<file path="config.mk">
export PLATFORM = ihp-sg13g2
export DESIGN_NAME = buzzer_lockout_flat
export DESIGN_NICKNAME = d
export VERILOG_FILES = /design/src/rtl/buzzer_lockout_pkg.sv /design/src/rtl/buzzer_lockout_if.sv /design/src/rtl/buzzer_lockout_button_debounce.sv /design/src/rtl/buzzer_lockout.sv /design/src/flat_wrapper.sv
export SDC_FILE = /design/constraint.sdc
export NUM_CORES = 1
export LEC_CHECK = 0
export ABC_AREA = 0
export CAP_MARGIN = 15
export CORE_MARGIN = 22
export CORE_UTILIZATION = 60
export CTS_BUF_LIST = sg13g2_buf_4 sg13g2_buf_8
export CTS_CLUSTER_SIZE = 8
export DETAILED_ROUTE_END_ITERATION = 12
export DONT_BUFFER_PORTS = 1
export PLACE_DENSITY_LB_ADDON = 0.25
export SLEW_MARGIN = 20
export SYNTH_ARGS = -nofsm -noshare
export SYNTH_HDL_FRONTEND = slang
export SYNTH_SLANG_ARGS = --single-unit
</file>
<file path="constraint.sdc">
create_clock -name clk -period 1.3 [get_ports clk]
set_input_delay 0 -clock clk [delete_from_list [all_inputs] [get_ports clk]]
set_output_delay 0 -clock clk [all_outputs]
set_load 0.05 [all_outputs]
</file>
<file path="src/rtl/buzzer_lockout_pkg.sv">
// Shared types, constants and arbitration helpers for the quiz buzzer lockout.
package buzzer_lockout_pkg;

    localparam int NUM_PLAYERS         = 4;
    localparam int PTR_W               = $clog2(NUM_PLAYERS);
    localparam int DEF_DEBOUNCE_CYCLES = 4;
    localparam int DEF_TIMEOUT_CYCLES  = 1000;

    typedef enum logic [1:0] {
        ST_IDLE   = 2'd0,
        ST_ARMED  = 2'd1,
        ST_LOCKED = 2'd2
    } state_e;

    typedef logic [NUM_PLAYERS-1:0] pvec_t;

    // Scan from the farthest slot to the nearest so the player closest to ptr wins.
    function automatic pvec_t rr_pick(input pvec_t req, input logic [PTR_W-1:0] ptr);
        pvec_t            grant;
        logic [PTR_W-1:0] idx;
        grant = '0;
        for (int k = NUM_PLAYERS - 1; k >= 0; k--) begin
            idx = ptr + PTR_W'(k);
            if (req[idx]) begin
                grant      = '0;
                grant[idx] = 1'b1;
            end else begin
                grant = grant;
            end
        end
        return grant;
    endfunction

    function automatic logic [PTR_W-1:0] onehot_idx(input pvec_t oh);
        logic [PTR_W-1:0] idx;
        idx = '0;
        for (int k = 0; k < NUM_PLAYERS; k++) begin
            if (oh[k]) begin
                idx = PTR_W'(k);
            end else begin
                idx = idx;
            end
        end
        return idx;
    endfunction

endpackage

</file>
<file path="src/rtl/buzzer_lockout_if.sv">
// Player buttons, quizmaster controls and status outputs of the buzzer lockout.
interface buzzer_lockout_if;
    import buzzer_lockout_pkg::*;

    pvec_t buttons;
    logic  start;
    logic  clear;
    pvec_t player;
    logic  armed;
    logic  locked;
    pvec_t penalty;
    logic  timeout;

    modport master (
        output buttons, start, clear,
        input  player, armed, locked, penalty, timeout
    );

    modport slave (
        input  buttons, start, clear,
        output player, armed, locked, penalty, timeout
    );
endinterface

</file>
<file path="src/rtl/buzzer_lockout_button_debounce.sv">
// Two-flop synchronizer plus counting debouncer; emits a one-cycle pulse on each debounced press.
module button_debounce
    import buzzer_lockout_pkg::*;
#(
    parameter int DEBOUNCE_CYCLES = DEF_DEBOUNCE_CYCLES
) (
    input  logic clk,
    input  logic rst_n,
    input  logic btn_i,
    output logic rise_o
);
    localparam int CNT_W = $clog2(DEBOUNCE_CYCLES + 1);

    logic             sync1_q, sync2_q;
    logic             level_q, level_d;
    logic             rise_q, rise_d;
    logic [CNT_W-1:0] cnt_q, cnt_d;

    // Any sample equal to the current level restarts the run of differing samples.
    always_comb begin
        level_d = level_q;
        rise_d  = 1'b0;
        cnt_d   = '0;
        if (sync2_q == level_q) begin
            cnt_d = '0;
        end else if (cnt_q == CNT_W'(DEBOUNCE_CYCLES - 1)) begin
            level_d = sync2_q;
            rise_d  = sync2_q;
            cnt_d   = '0;
        end else begin
            cnt_d = cnt_q + CNT_W'(1);
        end
    end

    // Synchronizer and debounce state registers.
    always_ff @(posedge clk or negedge rst_n) begin
        if (!rst_n) begin
            sync1_q <= 1'b0;
            sync2_q <= 1'b0;
            level_q <= 1'b0;
            rise_q  <= 1'b0;
            cnt_q   <= '0;
        end else begin
            sync1_q <= btn_i;
            sync2_q <= sync1_q;
            level_q <= level_d;
            rise_q  <= rise_d;
            cnt_q   <= cnt_d;
        end
    end

    assign rise_o = rise_q;
endmodule

</file>
<file path="src/rtl/buzzer_lockout.sv">
// Quiz buzzer lockout: first eligible debounced press wins, false starts are penalized.
module buzzer_lockout
    import buzzer_lockout_pkg::*;
#(
    parameter int DEBOUNCE_CYCLES = DEF_DEBOUNCE_CYCLES,
    parameter int TIMEOUT_CYCLES  = DEF_TIMEOUT_CYCLES
) (
    input  logic              clk,
    input  logic              rst_n,
    buzzer_lockout_if.slave   bus
);
    localparam int TMR_W = $clog2(TIMEOUT_CYCLES + 1);

    state_e           state_q, state_d;
    pvec_t            player_q, player_d;
    pvec_t            penalty_q, penalty_d;
    logic [PTR_W-1:0] ptr_q, ptr_d;
    logic [TMR_W-1:0] tmr_q, tmr_d;
    logic             armed_q, armed_d;
    logic             locked_q, locked_d;
    logic             timeout_q, timeout_d;
    pvec_t            press_s, eligible_s, grant_s;

    for (genvar g = 0; g < NUM_PLAYERS; g++) begin : g_btn
        button_debounce #(.DEBOUNCE_CYCLES(DEBOUNCE_CYCLES)) u_db (
            .clk    (clk),
            .rst_n  (rst_n),
            .btn_i  (bus.buttons[g]),
            .rise_o (press_s[g])
        );
    end

    assign eligible_s = press_s & ~penalty_q;
    assign grant_s    = rr_pick(eligible_s, ptr_q);

    // Round FSM; clear overrides everything, and a winner beats an expiring timer.
    always_comb begin
        state_d   = state_q;
        player_d  = player_q;
        penalty_d = penalty_q;
        ptr_d     = ptr_q;
        tmr_d     = tmr_q;
        timeout_d = 1'b0;
        if (bus.clear) begin
            state_d   = ST_IDLE;
            player_d  = '0;
            penalty_d = '0;
            tmr_d     = '0;
        end else begin
            case (state_q)
                ST_IDLE: begin
                    penalty_d = penalty_q | press_s;
                    if (bus.start) begin
                        state_d  = ST_ARMED;
                        player_d = '0;
                        tmr_d    = TMR_W'(TIMEOUT_CYCLES - 1);
                    end else begin
                        state_d = ST_IDLE;
                    end
                end
                ST_ARMED: begin
                    if (grant_s != '0) begin
                        state_d  = ST_LOCKED;
                        player_d = grant_s;
                        ptr_d    = onehot_idx(grant_s) + PTR_W'(1);
                        tmr_d    = '0;
                    end else if (tmr_q == '0) begin
                        state_d   = ST_IDLE;
                        timeout_d = 1'b1;
                        penalty_d = '0;
                    end else begin
                        tmr_d = tmr_q - TMR_W'(1);
                    end
                end
                ST_LOCKED: begin
                    state_d = ST_LOCKED;
                end
                default: begin
                    state_d   = ST_IDLE;
                    player_d  = '0;
                    penalty_d = '0;
                    tmr_d     = '0;
                end
            endcase
        end
        armed_d  = (state_d == ST_ARMED);
        locked_d = (state_d == ST_LOCKED);
    end

    // Round state and registered outputs.
    always_ff @(posedge clk or negedge rst_n) begin
        if (!rst_n) begin
            state_q   <= ST_IDLE;
            player_q  <= '0;
            penalty_q <= '0;
            ptr_q     <= '0;
            tmr_q     <= '0;
            armed_q   <= 1'b0;
            locked_q  <= 1'b0;
            timeout_q <= 1'b0;
        end else begin
            state_q   <= state_d;
            player_q  <= player_d;
            penalty_q <= penalty_d;
            ptr_q     <= ptr_d;
            tmr_q     <= tmr_d;
            armed_q   <= armed_d;
            locked_q  <= locked_d;
            timeout_q <= timeout_d;
        end
    end

    assign bus.player  = player_q;
    assign bus.penalty = penalty_q;
    assign bus.armed   = armed_q;
    assign bus.locked  = locked_q;
    assign bus.timeout = timeout_q;
endmodule

</file>
<file path="src/flat_wrapper.sv">
// flat-port wrapper written by rule: the top's interface ports become plain ports
module buzzer_lockout_flat import buzzer_lockout_pkg::*;
#(
    parameter int DEBOUNCE_CYCLES = DEF_DEBOUNCE_CYCLES,
    parameter int TIMEOUT_CYCLES  = DEF_TIMEOUT_CYCLES
)
  (clk, rst_n, bus_buttons, bus_start, bus_clear, bus_player, bus_armed, bus_locked, bus_penalty, bus_timeout);
  buzzer_lockout_if bus_i ();
  input  logic clk;
  input  logic rst_n;
  input wire logic [$bits(bus_i.buttons)-1:0] bus_buttons;
  input wire logic [$bits(bus_i.start)-1:0] bus_start;
  input wire logic [$bits(bus_i.clear)-1:0] bus_clear;
  output wire logic [$bits(bus_i.player)-1:0] bus_player;
  output wire logic [$bits(bus_i.armed)-1:0] bus_armed;
  output wire logic [$bits(bus_i.locked)-1:0] bus_locked;
  output wire logic [$bits(bus_i.penalty)-1:0] bus_penalty;
  output wire logic [$bits(bus_i.timeout)-1:0] bus_timeout;
  assign bus_i.buttons = bus_buttons;
  assign bus_i.start = bus_start;
  assign bus_i.clear = bus_clear;
  assign bus_player = bus_i.player;
  assign bus_armed = bus_i.armed;
  assign bus_locked = bus_i.locked;
  assign bus_penalty = bus_i.penalty;
  assign bus_timeout = bus_i.timeout;
  buzzer_lockout #(.DEBOUNCE_CYCLES(DEBOUNCE_CYCLES), .TIMEOUT_CYCLES(TIMEOUT_CYCLES)) u_core (.clk(clk), .rst_n(rst_n), .bus(bus_i));
endmodule
</file>
Yosys cells after proc, flatten, opt, wreduce, memory -nomap -nowiden --
Index checks and enable logic that the tools add are counted.
Storage, ports and cells: register bits 53, latch bits 0, memory bits (writable) 0, ROM bits 0, input port bits 8, memories kept 0
Cells by class: add/subtract/negate cells 9, $mul 0, div/mod/pow operators 0, $lt $le $gt $ge 8, equal/unequal tests 18, shift-type cells 0, mux-type cells 64, bitwise gates (word level) 8, reductions and logical operators 15
Operator list (number):
- 10-bit two-way mux | 4
- 4-bit two-way mux | 10
- 10-bit case mux with 3 select lines | 1
- 3-bit two-way mux | 8
- 4-bit case mux with 3 select lines | 2
- 1-bit two-way mux | 22
- 2-bit two-way mux | 8
- 3-bit by 1-bit adder with 3-bit output (second input constant) | 4
- 3-bit by 2-bit == test with 1-bit output (second input constant) | 4
- 2-bit by 3-bit less-than comparator with 1-bit output (second input constant) | 4
- 3-bit AND reduction | 4
- 10-bit logical NOT | 1
- 10-bit by 1-bit subtractor with 10-bit output (second input constant) | 1
- 1-bit binary-select mux with 2-bit select | 4
- 1-bit demux with 2-bit select | 4
- 2-bit by 1-bit greater-or-equal comparator with 1-bit output (second input constant) | 4
- 2-bit AND reduction | 4
- 3-bit by 2-bit inequality test with 1-bit output (second input constant) | 2
- 3-bit inequality test (second input constant) | 2
- 2-bit case mux with 3 select lines | 1
- 1-bit NOT | 5
- 2-bit by 1-bit adder with 2-bit output (second input constant) | 2
- 2-bit adder (second input constant) | 2
- 4-bit AND | 1
- other kinds (10) | 18

Depth between registers and ports, before layout --
Gate-level depths: netlist of run 1.
depth in word-level cells 16, depth in mapped cells 6, mapped depth without buffers 5

Cells and area by module --
From an unflattened synthesis of run 1, not the netlist that was laid out.
Unflattened totals: cells, all modules 232, area total of the unflattened synthesis 4219.9 µm²
By module, submodules not included:
- buzzer_lockout | times used 1, cells an instance 160, area an instance 2398.3 µm²
- button_debounce | times used 4, cells an instance 18, area an instance 455.4 µm²

Least setup slack after synthesis of run 1 --
No wires, ideal clock.
path type reg2reg, from register u_core.penalty_q[2], in the netlist u_core.bus.penalty[2], to register u_core.tmr_q[5], library setup time 127 ps, arrival time 1109 ps, data required time 1173 ps, path slack 64 ps, stages on the path, launching flop included 7, path buffers 1, cell sequence dfrbpq_1 -> nand2b_2 -> nand4_1 -> buf_4 -> o21ai_1 -> nand3_1 -> a22oi_1
Between the ends: longest elaborated chain between the ends 12, elaborated cells between the ends (all ways) 20, those cells by class eq/ne (1); mux (15); bitwise (2); reduce/logical (2)
Ends and longest elaborated chain:
- from (decl) | line buzzer_lockout.sv:16 | pvec_t penalty_q, penalty_d;
- from (signal assigned) | line buzzer_lockout.sv:104 | penalty_q <= penalty_d;
- 4-bit NOT (*) | line buzzer_lockout.sv:33 | assign eligible_s = press_s & ~penalty_q;
- 4-bit AND (*) | line buzzer_lockout.sv:33
- 1-bit binary-select mux with 2-bit select | line buzzer_lockout_pkg.sv:24 | if (req[idx]) begin
- 1-bit two-way mux (implied by the code) | line buzzer_lockout_pkg.sv:24
- 4-bit two-way mux (3 in series) | line buzzer_lockout_pkg.sv:24
- 4-bit two-way mux (*) | line buzzer_lockout_pkg.sv:24
- 4-bit nonzero test (*) | line buzzer_lockout.sv:62 | if (grant_s != '0) begin
- 10-bit two-way mux | line buzzer_lockout.sv:62
- 10-bit case mux with 3 select lines | line buzzer_lockout.sv:50 | case (state_q)
- 10-bit two-way mux | line buzzer_lockout.sv:44 | if (bus.clear) begin
- to (signal assigned) | line buzzer_lockout.sv:106 | tmr_q <= tmr_d;
- to (decl) | line buzzer_lockout.sv:18 | logic [TMR_W-1:0] tmr_q, tmr_d;
Mark *: on every way between the ends. The rest lies on a longest branch, timed or not. The select of a mux whose other input is x is not followed. A chain may end at the register's enable or synchronous reset.

Worst setup path after layout of run 1 --
from register u_core.tmr_q[5], to register u_core.tmr_q[6]
Between the ends: longest elaborated chain between the ends 5, elaborated cells between the ends (all ways) 8, those cells by class add/sub (1); eq/ne (1); mux (4); reduce/logical (2)
Ends and longest elaborated chain:
- 10-bit by 1-bit subtractor with 10-bit output | line buzzer_lockout.sv:72 | tmr_d = tmr_q - TMR_W'(1);
- 10-bit two-way mux | line buzzer_lockout.sv:67 | end else if (tmr_q == '0) begin
- 10-bit two-way mux | line buzzer_lockout.sv:62
- 10-bit case mux with 3 select lines | line buzzer_lockout.sv:50
- 10-bit two-way mux | line buzzer_lockout.sv:44
Parallel ways exist; a longest one is shown, timed or not. The select of a mux whose other input is x is not followed.

==> results of run 1 <==
-- synthesized netlist by cell type, types with 2 or more instances --
| library cell | n | area [sq um] |
|---|---|---|
| a21o_1 | 9 | 114 |
| a21oi_1 | 15 | 136 |
| a221oi_1 | 2 | 29.0 |
| a22oi_1 | 9 | 97.6 |
| dfrbpq_1 | 51 | 2500 |
| inv_1 | 13 | 70.8 |
| mux2_1 | 4 | 72.6 |
| nand2_1 | 27 | 196 |
| nand2b_1 | 7 | 63.5 |
| nand2b_2 | 6 | 87.1 |
| nand3_1 | 5 | 45.4 |
| nor2_1 | 31 | 225 |
| nor2b_1 | 2 | 18.1 |
| nor3_1 | 7 | 63.5 |
| nor4_1 | 7 | 76.2 |
| o21ai_1 | 10 | 90.7 |
| or2_1 | 4 | 36.3 |
| or3_1 | 2 | 25.4 |
| xnor2_1 | 8 | 116 |
-- sequential cells by signal, summed over array words and instances (netlist names) --
| signal | flops |
|---|---|
| u_core.bus.armed | 1 |
| u_core.bus.locked | 1 |
| u_core.bus.penalty | 4 |
| u_core.bus.player | 4 |
| u_core.bus.timeout | 1 |
| u_core.g_btn.u_db.cnt_q | 12 |
| u_core.g_btn.u_db.level_q | 4 |
| u_core.g_btn.u_db.rise_o | 4 |
| u_core.g_btn.u_db.sync1_q | 4 |
| u_core.g_btn.u_db.sync2_q | 4 |
| u_core.ptr_q | 2 |
| u_core.tmr_q | 10 |
-- layout by cell type, fill, tap and decap left out, types with 2 or more instances in the layout --
cell type / count
a21oi_1: 15
buf_4: 9
a21o_1: 9
nor2_1: 31
nand2_1: 27
buf_1: 11
nand3_1: 5
a221oi_1: 2
nand2b_2: 6
mux2_1: 4
dlygate4sd3_1: 7
nor2b_1: 2
dfrbpq_1: 51
nor3_1: 7
inv_1: 18
a22oi_1: 9
xnor2_1: 8
buf_2: 2
o21ai_1: 10
or2_1: 4
nand2b_1: 7
or3_1: 2
nor4_1: 7
-- layout make-up --
cell class,instances,area (sq um)
Clock buffer,9,131
Multi-Input combinational cell,163,1600
Fill cell,327,2360
Timing Repair Buffer,21,258
Inverter,13,70.8
Sequential cell,51,2500
Clock inverter,5,27.2
-- cells by family after synthesis --
logic type | count (synthesis) | share of synthesized area
flops | 51 | 0.592
xor+xnor | 8 | 0.0275
simple gates | 106 | 0.224
buf+inv | 16 | 0.0279
mux | 4 | 0.0172
compound gates | 45 | 0.111
-- power groups by stage --
stage	Sequential, mW	Clock [mW]	Combinational [mW]
after CTS	2.74	0.611	0.782
after floorplan	2.78	0	0.585
after detailed placement	2.77	0	0.763
after global placement	2.76	0	0.751
final	2.73	0.590	0.811
after global routing	2.76	0.666	0.891
-- critical path, cell delays in order, from the launching register on --
cell      delay (ps)
dfrbpq_1         210
nor4_1           240
nand3_1          260
nand3_1          160
o21ai_1           90
a21o_1           110
-- worst max path at each step --
| stage | startpoint | end | slack, ps | depth (start not counted) |
|---|---|---|---|---|
| global route | u_core.bus.penalty[3]$_DFFE_PN0P_ | u_core.bus.player[2]$_DFFE_PN0P_ | 40 | 6 |
| floorplan | u_core.bus.penalty[2]$_DFFE_PN0P_ | u_core.tmr_q[5]$_DFFE_PN0P_ | 60 | 6 |
| global placement | u_core.bus.penalty[0]$_DFFE_PN0P_ | u_core.ptr_q[1]$_DFFE_PN0P_ | 110 | 6 |
| finish | u_core.tmr_q[5]$_DFFE_PN0P_ | u_core.tmr_q[6]$_DFFE_PN0P_ | 120 | 5 |
| detailed placement | u_core.bus.penalty[0]$_DFFE_PN0P_ | u_core.bus.player[2]$_DFFE_PN0P_ | 130 | 6 |
| CTS | u_core.bus.penalty[0]$_DFFE_PN0P_ | u_core.bus.player[2]$_DFFE_PN0P_ | 110 | 6 |
-- timing repair --
| item | CTS | global route |
|---|---|---|
| hold buffers | 6 | 2 |
| resized for setup | 0 | 1 |
| endpoints found under the setup margin | 0 | 2 |
| endpoints found under the hold margin | 67 | 51 |
-- layer usage --
layer,vias up,GRT usage,share of wire
Metal5,-,0,0
Metal4,0,0,0.036
Metal3,40,0.0808,0.44
Metal2,775,0.137,0.53
Metal1,889,-,-
-- through the flow --
stage          total power, mW  setup WS, ps  instances  utilization
2_1_floorplan             3.36          63.6        230            -
3_3_place_gp              3.51           112        240        0.615
3_5_place_dp              3.53           129        240        0.615
4_1_cts                   4.13           114        260        0.652
5_1_grt                   4.32          40.7        262        0.661
6_report                  4.13           123        262        0.661
==> key figures, run 1 <==
Run status
  – Status: finished with violations
  – Violated checks: fanout limit

Power and ir drop
  – Pwr dens: 901 nW/um^2
  – Power Internal: 3.17 mW
  – Sw Share: 0.233
  – VDD IR max: 6.48 mV
  – Clock share of power: 0.143
  – Sequential Power Share: 0.661
  – Gate power share: 0.196
  – Net Switching: 962 uW
  – Pleak: 175 nW

STA
  – Unrepaired setup endpoints after global routing: no
  – Final setup violation count: 0
  – Worst-Margin Slew: 321 ps
  – Slew headroom: 0.872
  – Final slew viol count: 0
  – Pins over their fanout limit: 1
  – Final period utilization: 0.905
  – Skew final: 5.89 ps
  – Final Hold Viols: 0
  – Hold WS: 23.1 ps
  – Tmin final: 1180 ps
  – Setup TNS: 0 ps
  – Fmax: 850 MHz

Synthesis
  – Yosys cell types: 30
  – Synth Flop Type: dfrbpq_1
  – Synth Area per Inst: 18.3 sq um
  – Cell count after synthesis: 230
  – Yosys reg bits: 51
  – Syn Nets: 238
  – Post-Syn Area: 4220 sq um
  – Register area share after synthesis: 0.592
  – Synth Warn #: 1

Worst setup path
  – FF-to-FF setup slack: 120 ps
  – CP Max Fanout: 5
  – Critical path startpoint category: flop
  – CP arrival: 1290 ps
  – RR Startpoint: u_core.tmr_q[5]$_DFFE_PN0P_
  – R2r endpoint: u_core.tmr_q[6]$_DFFE_PN0P_
  – Setup CP Type: reg2reg
  – Worst setup EP type: flop
  – Critical path required time: 1420 ps
  – R2R depth: 5

Clock network
  – Post CTS Setup Buffer Count: 0
  – Max clock buf depth: 2
  – H-Tree Depth: 3
  – CTS tree: built
  – Clock buffer count from CTS: 9
  – Worst-Skew Late Latency: 230 ps
  – CTS sink count: 51
  – Clock root buffer: buf_4
  – Clock slew at reported path FFs: 50 ps

GRT
  – GRT Total Usage: 0.0527
  – Antenna violations before repair: 0
  – First-pass GRT wire length: 9600 um
  – Total gr overflow: 0
  – Vias in the first global route: 1,654
  – Pin count of the biggest net entering global routing: 52

Routing
  – Wire length on Metal4: 213 um
  – Vias per cell: 6.50
  – Wire length on Metal2: 3130 um
  – Wire length on Metal3: 2620 um
  – Avg WL per Cell: 22.8 um
  – # DRC: 0
  – Post-DRT Antenna Nets: 0
  – Via count: 1,704
  – DR iter-0 viols: 89
  – First drt pass iteration count: 4
  – Drt total wl: 5970 um

Layout
  – Cell area after layout: 4590 sq um
  – NumNets Final: 267
  – Antenna fix cells: 0
  – Area grow syn2layout: 8.73%
  – Share of post-route cells with drive strength above 1: 0.0802

Min path
  – Hold Path End: u_core.bus.player[2]$_DFFE_PN0P_
  – Hold Crit Depth: 3
  – Min-Delay Path Class: in2reg
  – Hold Startpoint: bus_clear

Floorplan
  – Die W: 128 um
  – Core Region: 6950 sq um
  – Die Y-Extent: 128 um
  – Initial Util: 0.608
  – IO Pins: 19
  – Tap cells: 0
  – Die Area: 16,300 sq um
  – FP Rows: 22

Placement
  – Placed cell areas: 4270 sq um
  – Hpwl dp: 4260 um
  – IO Port Bufs: 0
  – RD Place Congestion: 0.475

Job
  – Max-cap violations: 0
Power figures use the tool's default switching activity.
==> inputs of run 2 (changes only) <==
Settings changed: RECOVER_POWER from default to 50.
==> run 2 against run 1 <==
Core utilization shrank 0.52 points. The flow still finishes with violations (fanout limit). Die area did not move. Non-clock buffer count did not move. Global-route usage unchanged. Fmax hardly changed. Critical path depth unchanged. Setup slack hardly changed. Clock power hardly changed.
==> key figures, run 2 (synthesis results as in run 1) <==
Run status
  – Status: finished with violations
  – Violated checks: fanout limit

Floorplan
  – Die W: 128 um
  – FP Rows: 22
  – IO Pins: 19
  – Die Y-Extent: 128 um
  – Die Area: 16,300 sq um
  – Initial Util: 0.608
  – Core Region: 6950 sq um
  – Tap cells: 0

Layout
  – Total of fill cells in the finished design: 330
  – Area grow syn2layout: 7.87%
  – Commonest cells after routing, fill and taps aside: dfrbpq_1 (51), nor2_1 (31), nand2_1 (27)
  – Antenna fix cells: 0
  – Most common cell after layout, fill and taps aside: dfrbpq_1
  – Share of post-route cells with drive strength above 1: 0.0802
  – Final Util: 0.655
  – Area occupied by multi-input gates: 1600 sq um
  – Sequential Area: 2500 sq um
  – NumNets Final: 267
  – Cell area after layout: 4550 sq um
  – Top flop regs: u_core.g_btn.u_db.cnt_q: 12 flops, u_core.tmr_q: 10 flops
  – Max reg flops: 12
  – Reg with most FFs: u_core.g_btn.u_db.cnt_q

STA
  – Slew headroom: 0.737
  – Fmax: 849 MHz
  – Setup TNS: 0 ps
  – Hold WS: 23.1 ps
  – Final period utilization: 0.906
  – Final slew viol count: 0
  – Unrepaired setup endpoints after global routing: no
  – Worst-Margin Slew: 660 ps
  – Final setup violation count: 0
  – Pins over their fanout limit: 1
  – Tmin final: 1180 ps
  – Final Hold Viols: 0
  – Final worst slack: 123 ps
  – Skew final: 5.88 ps

Worst setup path
  – Setup CP Type: reg2reg
  – Cell mode on critical path: nand3_1
  – Crit-path cells: nor4_1 > nand3_1 > nand3_1 > o21ai_1 > a21o_1
  – Slowest cell on crit path: nand3_1
  – CP Max Fanout: 5
  – Delay-heaviest family, CP: simple AND/OR/NAND/NOR gates
  – CP arrival: 1290 ps
  – WP buf/inv: 0
  – Worst setup EP type: flop
  – Critical path startpoint category: flop
  – Largest stage delay, worst path: 260 ps
  – Critical path required time: 1420 ps

Routing
  – Drt total wl: 5960 um
  – Vias per cell: 6.50
  – DR iter-0 viols: 89
  – Wire length on Metal2: 3140 um
  – # DRC: 0
  – Post-DRT Antenna Nets: 0
  – Wire length on Metal4: 204 um
  – Wire length on Metal3: 2620 um
  – Via count: 1,702
  – First drt pass iteration count: 4
  – Avg WL per Cell: 22.8 um

GRT
  – Antenna violations before repair: 0
  – Pin count of the biggest net entering global routing: 52
  – GRT Total Usage: 0.0527
  – Total gr overflow: 0
  – First-pass GRT wire length: 9600 um
  – Vias in the first global route: 1,654

Placement
  – IO Port Bufs: 0
  – RD Place Congestion: 0.475
  – Hpwl dp: 4260 um
  – Placed cell areas: 4270 sq um
  – Worst slack at placement: 129 ps

Min path
  – Min-Delay Path Class: in2reg

Power and ir drop
  – Pwr dens: 907 nW/um^2
  – Pleak: 176 nW
  – VDD IR max: 6.49 mV

Clock network
  – Clock buffer count from CTS: 9
  – Post CTS Setup Buffer Count: 0
  – H-Tree Depth: 3
  – Clock slew at reported path FFs: 50 ps
  – CTS tree: built
  – Max clock buf depth: 2
  – CTS sink count: 51
  – Clock root buffer: buf_4
  – Worst-Skew Late Latency: 230 ps

Job
  – Max-cap violations: 0
==> run 2: cell types whose count changed in the layout (fill, tap and decap cells not counted) <==
cell,before,now
buf_16,1,0
buf_2,2,3
==> run 2: area by class of cell <==
cell class,instances,share of cell area
inverters,13,0.0155
flip-flops and latches,51,0.549
multi-input cells,163,0.352
clock buffers,9,0.0287
clock inverters,5,0.00598
repair buffers,21,0.0486
==> run 2: timing repair <==
item | 4_1_cts | 5_1_grt
resized for setup | 0 | 1
endpoints found under the setup margin | 0 | 2
hold buffers | 6 | 2
hold endpoints to repair | 67 | 51
==> run 2: where the power goes <==
group / internal [mW] / switching [mW]
Clock: 0.267 / 0.323
Sequential: 2.56 / 0.176
Combinational: 0.342 / 0.463
Total: 3.17 / 0.962
==> run 2: worst paths after layout <==
check | startpoint | endpoint | slack (ps) | depth (start not counted)
setup / recovery | u_core.tmr_q[5]$_DFFE_PN0P_ | u_core.tmr_q[6]$_DFFE_PN0P_ | 120 | 5
hold / removal | bus_clear | u_core.bus.player[2]$_DFFE_PN0P_ | 20 | 3
setup reg to reg | u_core.tmr_q[5]$_DFFE_PN0P_ | u_core.tmr_q[6]$_DFFE_PN0P_ | 120 | 5
hold reg to reg | u_core.g_btn[0].u_db.sync1_q$_DFF_PN0_ | u_core.g_btn[0].u_db.sync2_q$_DFF_PN0_ | 200 | 0
max in group asynchronous | rst_n | u_core.g_btn[0].u_db.rise_o$_DFF_PN0_ | 350 | 2
min in group asynchronous | rst_n | u_core.g_btn[2].u_db.level_q$_DFFE_PN0P_ | 910 | 2
==> run 2: per-stage QoR <==
step	total power [mW]	instances
detailed placement	3.53	240
global route	4.31	262
CTS	4.13	260
floorplan	3.36	230
global placement	3.51	240
finish	4.13	262
==> run 2: tightest hold or removal path, delay by kind of cell <==
kind | cells | cell delay, ps
and+or+nand+nor | 2 | 150
AOI/OAI and AO/OA | 1 | 80
==> run 2: layer usage <==
layer   up-vias  share of wire  GRT usage
Metal2      776           0.53      0.137
Metal5        -              0          0
Metal1      889              -          -
Metal4        0          0.034          0
Metal3       37           0.44     0.0808
==> inputs of run 3 (changes only) <==
Settings changed: MAX_ROUTING_LAYER from default to Metal4, PLACE_DENSITY from default to 0.76, PLACE_DENSITY_LB_ADDON 0.25 to default.
Clock period 1.3 ns to 1.35 ns, I/O delays scaled along.
==> run 3 against run 2 <==
The flow still finishes with violations (fanout limit). Via count shrank 3.6%. Fmax shrank 2.9%. Clock-buffer cell count is the same. Clock skew is essentially flat. Non-clock buffer count shrank 2. Sequential cell count is the same. Setup slack gained 15 ps. Critical endpoint is now u_core.tmr_q[3]$_DFFE_PN0P_. Wire length grew 0.54%.
==> key figures, run 3 (synthesis results as in run 1) <==
Run status
  – Status: finished with violations
  – Violated checks: fanout limit

STA
  – Tmin final: 1210 ps
  – Final period utilization: 0.898
  – Setup TNS: 0 ps
  – Worst-Margin Slew: 675 ps
  – Fmax: 825 MHz
  – Final slew viol count: 0
  – Final Hold Viols: 0
  – Skew final: 6.25 ps
  – Unrepaired setup endpoints after global routing: no
  – Slew headroom: 0.731
  – Final setup violation count: 0
  – Pins over their fanout limit: 1

Worst setup path
  – Worst setup EP type: flop
  – Slowest cell on crit path: nor2_1
  – CP Max Fanout: 6
  – Cell mode on critical path: a21o_1
  – CP arrival: 1340 ps
  – Largest stage delay, worst path: 290 ps
  – Critical path required time: 1470 ps
  – R2r endpoint: u_core.tmr_q[3]$_DFFE_PN0P_
  – RR Startpoint: u_core.bus.penalty[1]$_DFFE_PN0P_
  – R2R depth: 5
  – FF-to-FF setup slack: 140 ps
  – Setup CP Type: reg2reg
  – Crit-path cells: nand2b_2 > nand4_1 > nor2_1 > a21o_1 > a21o_1
  – Critical path startpoint category: flop

Routing
  – Post-DRT Antenna Nets: 0
  – Avg WL per Cell: 23.1 um
  – First drt pass iteration count: 4
  – Vias per cell: 6.31
  – # DRC: 0
  – Via count: 1,640
  – Drt total wl: 5990 um
  – DR iter-0 viols: 110

Min path
  – Hold Path End: u_core.bus.player[2]$_DFFE_PN0P_
  – Hold Startpoint: bus_clear
  – Hold Crit Depth: 3
  – Min-Delay Path Class: in2reg

GRT
  – Pin count of the biggest net entering global routing: 52
  – GRT Total Usage: 0.0757
  – Total gr overflow: 0
  – Vias in the first global route: 1,595
  – Antenna violations before repair: 0
  – First-pass GRT wire length: 9630 um

Floorplan
  – Tap cells: 0
  – Initial Util: 0.608
  – IO Pins: 19
  – Die Y-Extent: 128 um
  – FP Rows: 22
  – Core Region: 6950 sq um
  – Die Area: 16,300 sq um
  – Die W: 128 um

Power and ir drop
  – Pleak: 174 nW
  – Pwr dens: 876 nW/um^2
  – VDD IR max: 8.63 mV

Clock network
  – H-Tree Depth: 3
  – Clock root buffer: buf_4
  – Max clock buf depth: 2
  – Clock slew at reported path FFs: 50 ps
  – Worst-Skew Late Latency: 240 ps
  – CTS sink count: 51
  – Clock buffer count from CTS: 9
  – Resize count post-CTS: 0
  – CTS tree: built

Layout
  – Commonest cells after routing, fill and taps aside: dfrbpq_1 (51), nor2_1 (31), nand2_1 (27)
  – Final Util: 0.653
  – Area grow syn2layout: 7.44%
  – Most common cell after layout, fill and taps aside: dfrbpq_1
  – Share of post-route cells with drive strength above 1: 0.0731
  – Top flop regs: u_core.g_btn.u_db.cnt_q: 12 flops, u_core.tmr_q: 10 flops
  – Reg with most FFs: u_core.g_btn.u_db.cnt_q
  – Antenna fix cells: 0
  – Max reg flops: 12
  – NumNets Final: 265

Placement
  – RD Place Congestion: 0.578
  – Hpwl dp: 4240 um
  – IO Port Bufs: 0

Job
  – Max-cap violations: 0
run 3: power by group:
part           internal (mW)  switching, mW  total, mW
logic                  0.323          0.435      0.758
clock network          0.257          0.321      0.578
registers               2.46          0.172       2.64
run 3: repair_timing:
action | 4_1_cts | 5_1_grt
hold buffers | 6 | 2
endpoints found under the setup margin | 0 | 0
hold endpoints to repair | 67 | 51
setup buffers | 0 | 0
run 3: area by class of cell:
class                           instances  area, sq um
Sequential cell                        51         2500
Multi-Input combinational cell        163         1600
Fill cell                             341         2410
Inverter                               13         70.8
Timing Repair Buffer                   19          203
Clock inverter                          5         27.2
Clock buffer                            9          131
run 3: stage by stage:
| step | instance area (sq um) | hold slack, ps | worst slack, ps | cells | total power, mW |
|---|---|---|---|---|---|
| floorplan | 4220 | 32.2 | 114 | 230 | 3.24 |
| global placement | 4250 | 32.4 | 139 | 238 | 3.37 |
| detailed placement | 4250 | 32.4 | 146 | 238 | 3.39 |
| CTS | 4510 | -124 | 124 | 258 | 3.98 |
| global route | 4530 | 13.1 | 37.2 | 260 | 4.16 |
| finish | 4530 | 29.5 | 138 | 260 | 3.97 |
run 3: critical path, delay by kind of cell, from the launching register on:
kind | cells | cell delay (ps)
and+or+nand+nor | 3 | 630
DFF | 1 | 190
AOI/OAI and AO/OA | 2 | 270
run 3: worst max path at each step:
stage,slack [ps],cells after the start,start,to
after floorplan,110,6,u_core.bus.penalty[2]$_DFFE_PN0P_,u_core.tmr_q[5]$_DFFE_PN0P_
after global placement,140,6,u_core.bus.penalty[0]$_DFFE_PN0P_,u_core.bus.player[2]$_DFFE_PN0P_
after detailed placement,150,6,u_core.bus.penalty[0]$_DFFE_PN0P_,u_core.bus.player[2]$_DFFE_PN0P_
after CTS,120,6,u_core.bus.penalty[0]$_DFFE_PN0P_,u_core.ptr_q[1]$_DFFE_PN0P_
after global routing,40,5,u_core.bus.penalty[1]$_DFFE_PN0P_,u_core.tmr_q[4]$_DFFE_PN0P_
final,140,5,u_core.bus.penalty[1]$_DFFE_PN0P_,u_core.tmr_q[3]$_DFFE_PN0P_
run 3: per-layer routing:
metal,wire length [um],share of wire,up-vias,global-route usage
Metal5,0,0,-,-
Metal3,2450,0.41,28,0.0735
Metal1,-,-,887,-
Metal2,3370,0.56,725,0.154
Metal4,177,0.030,0,0
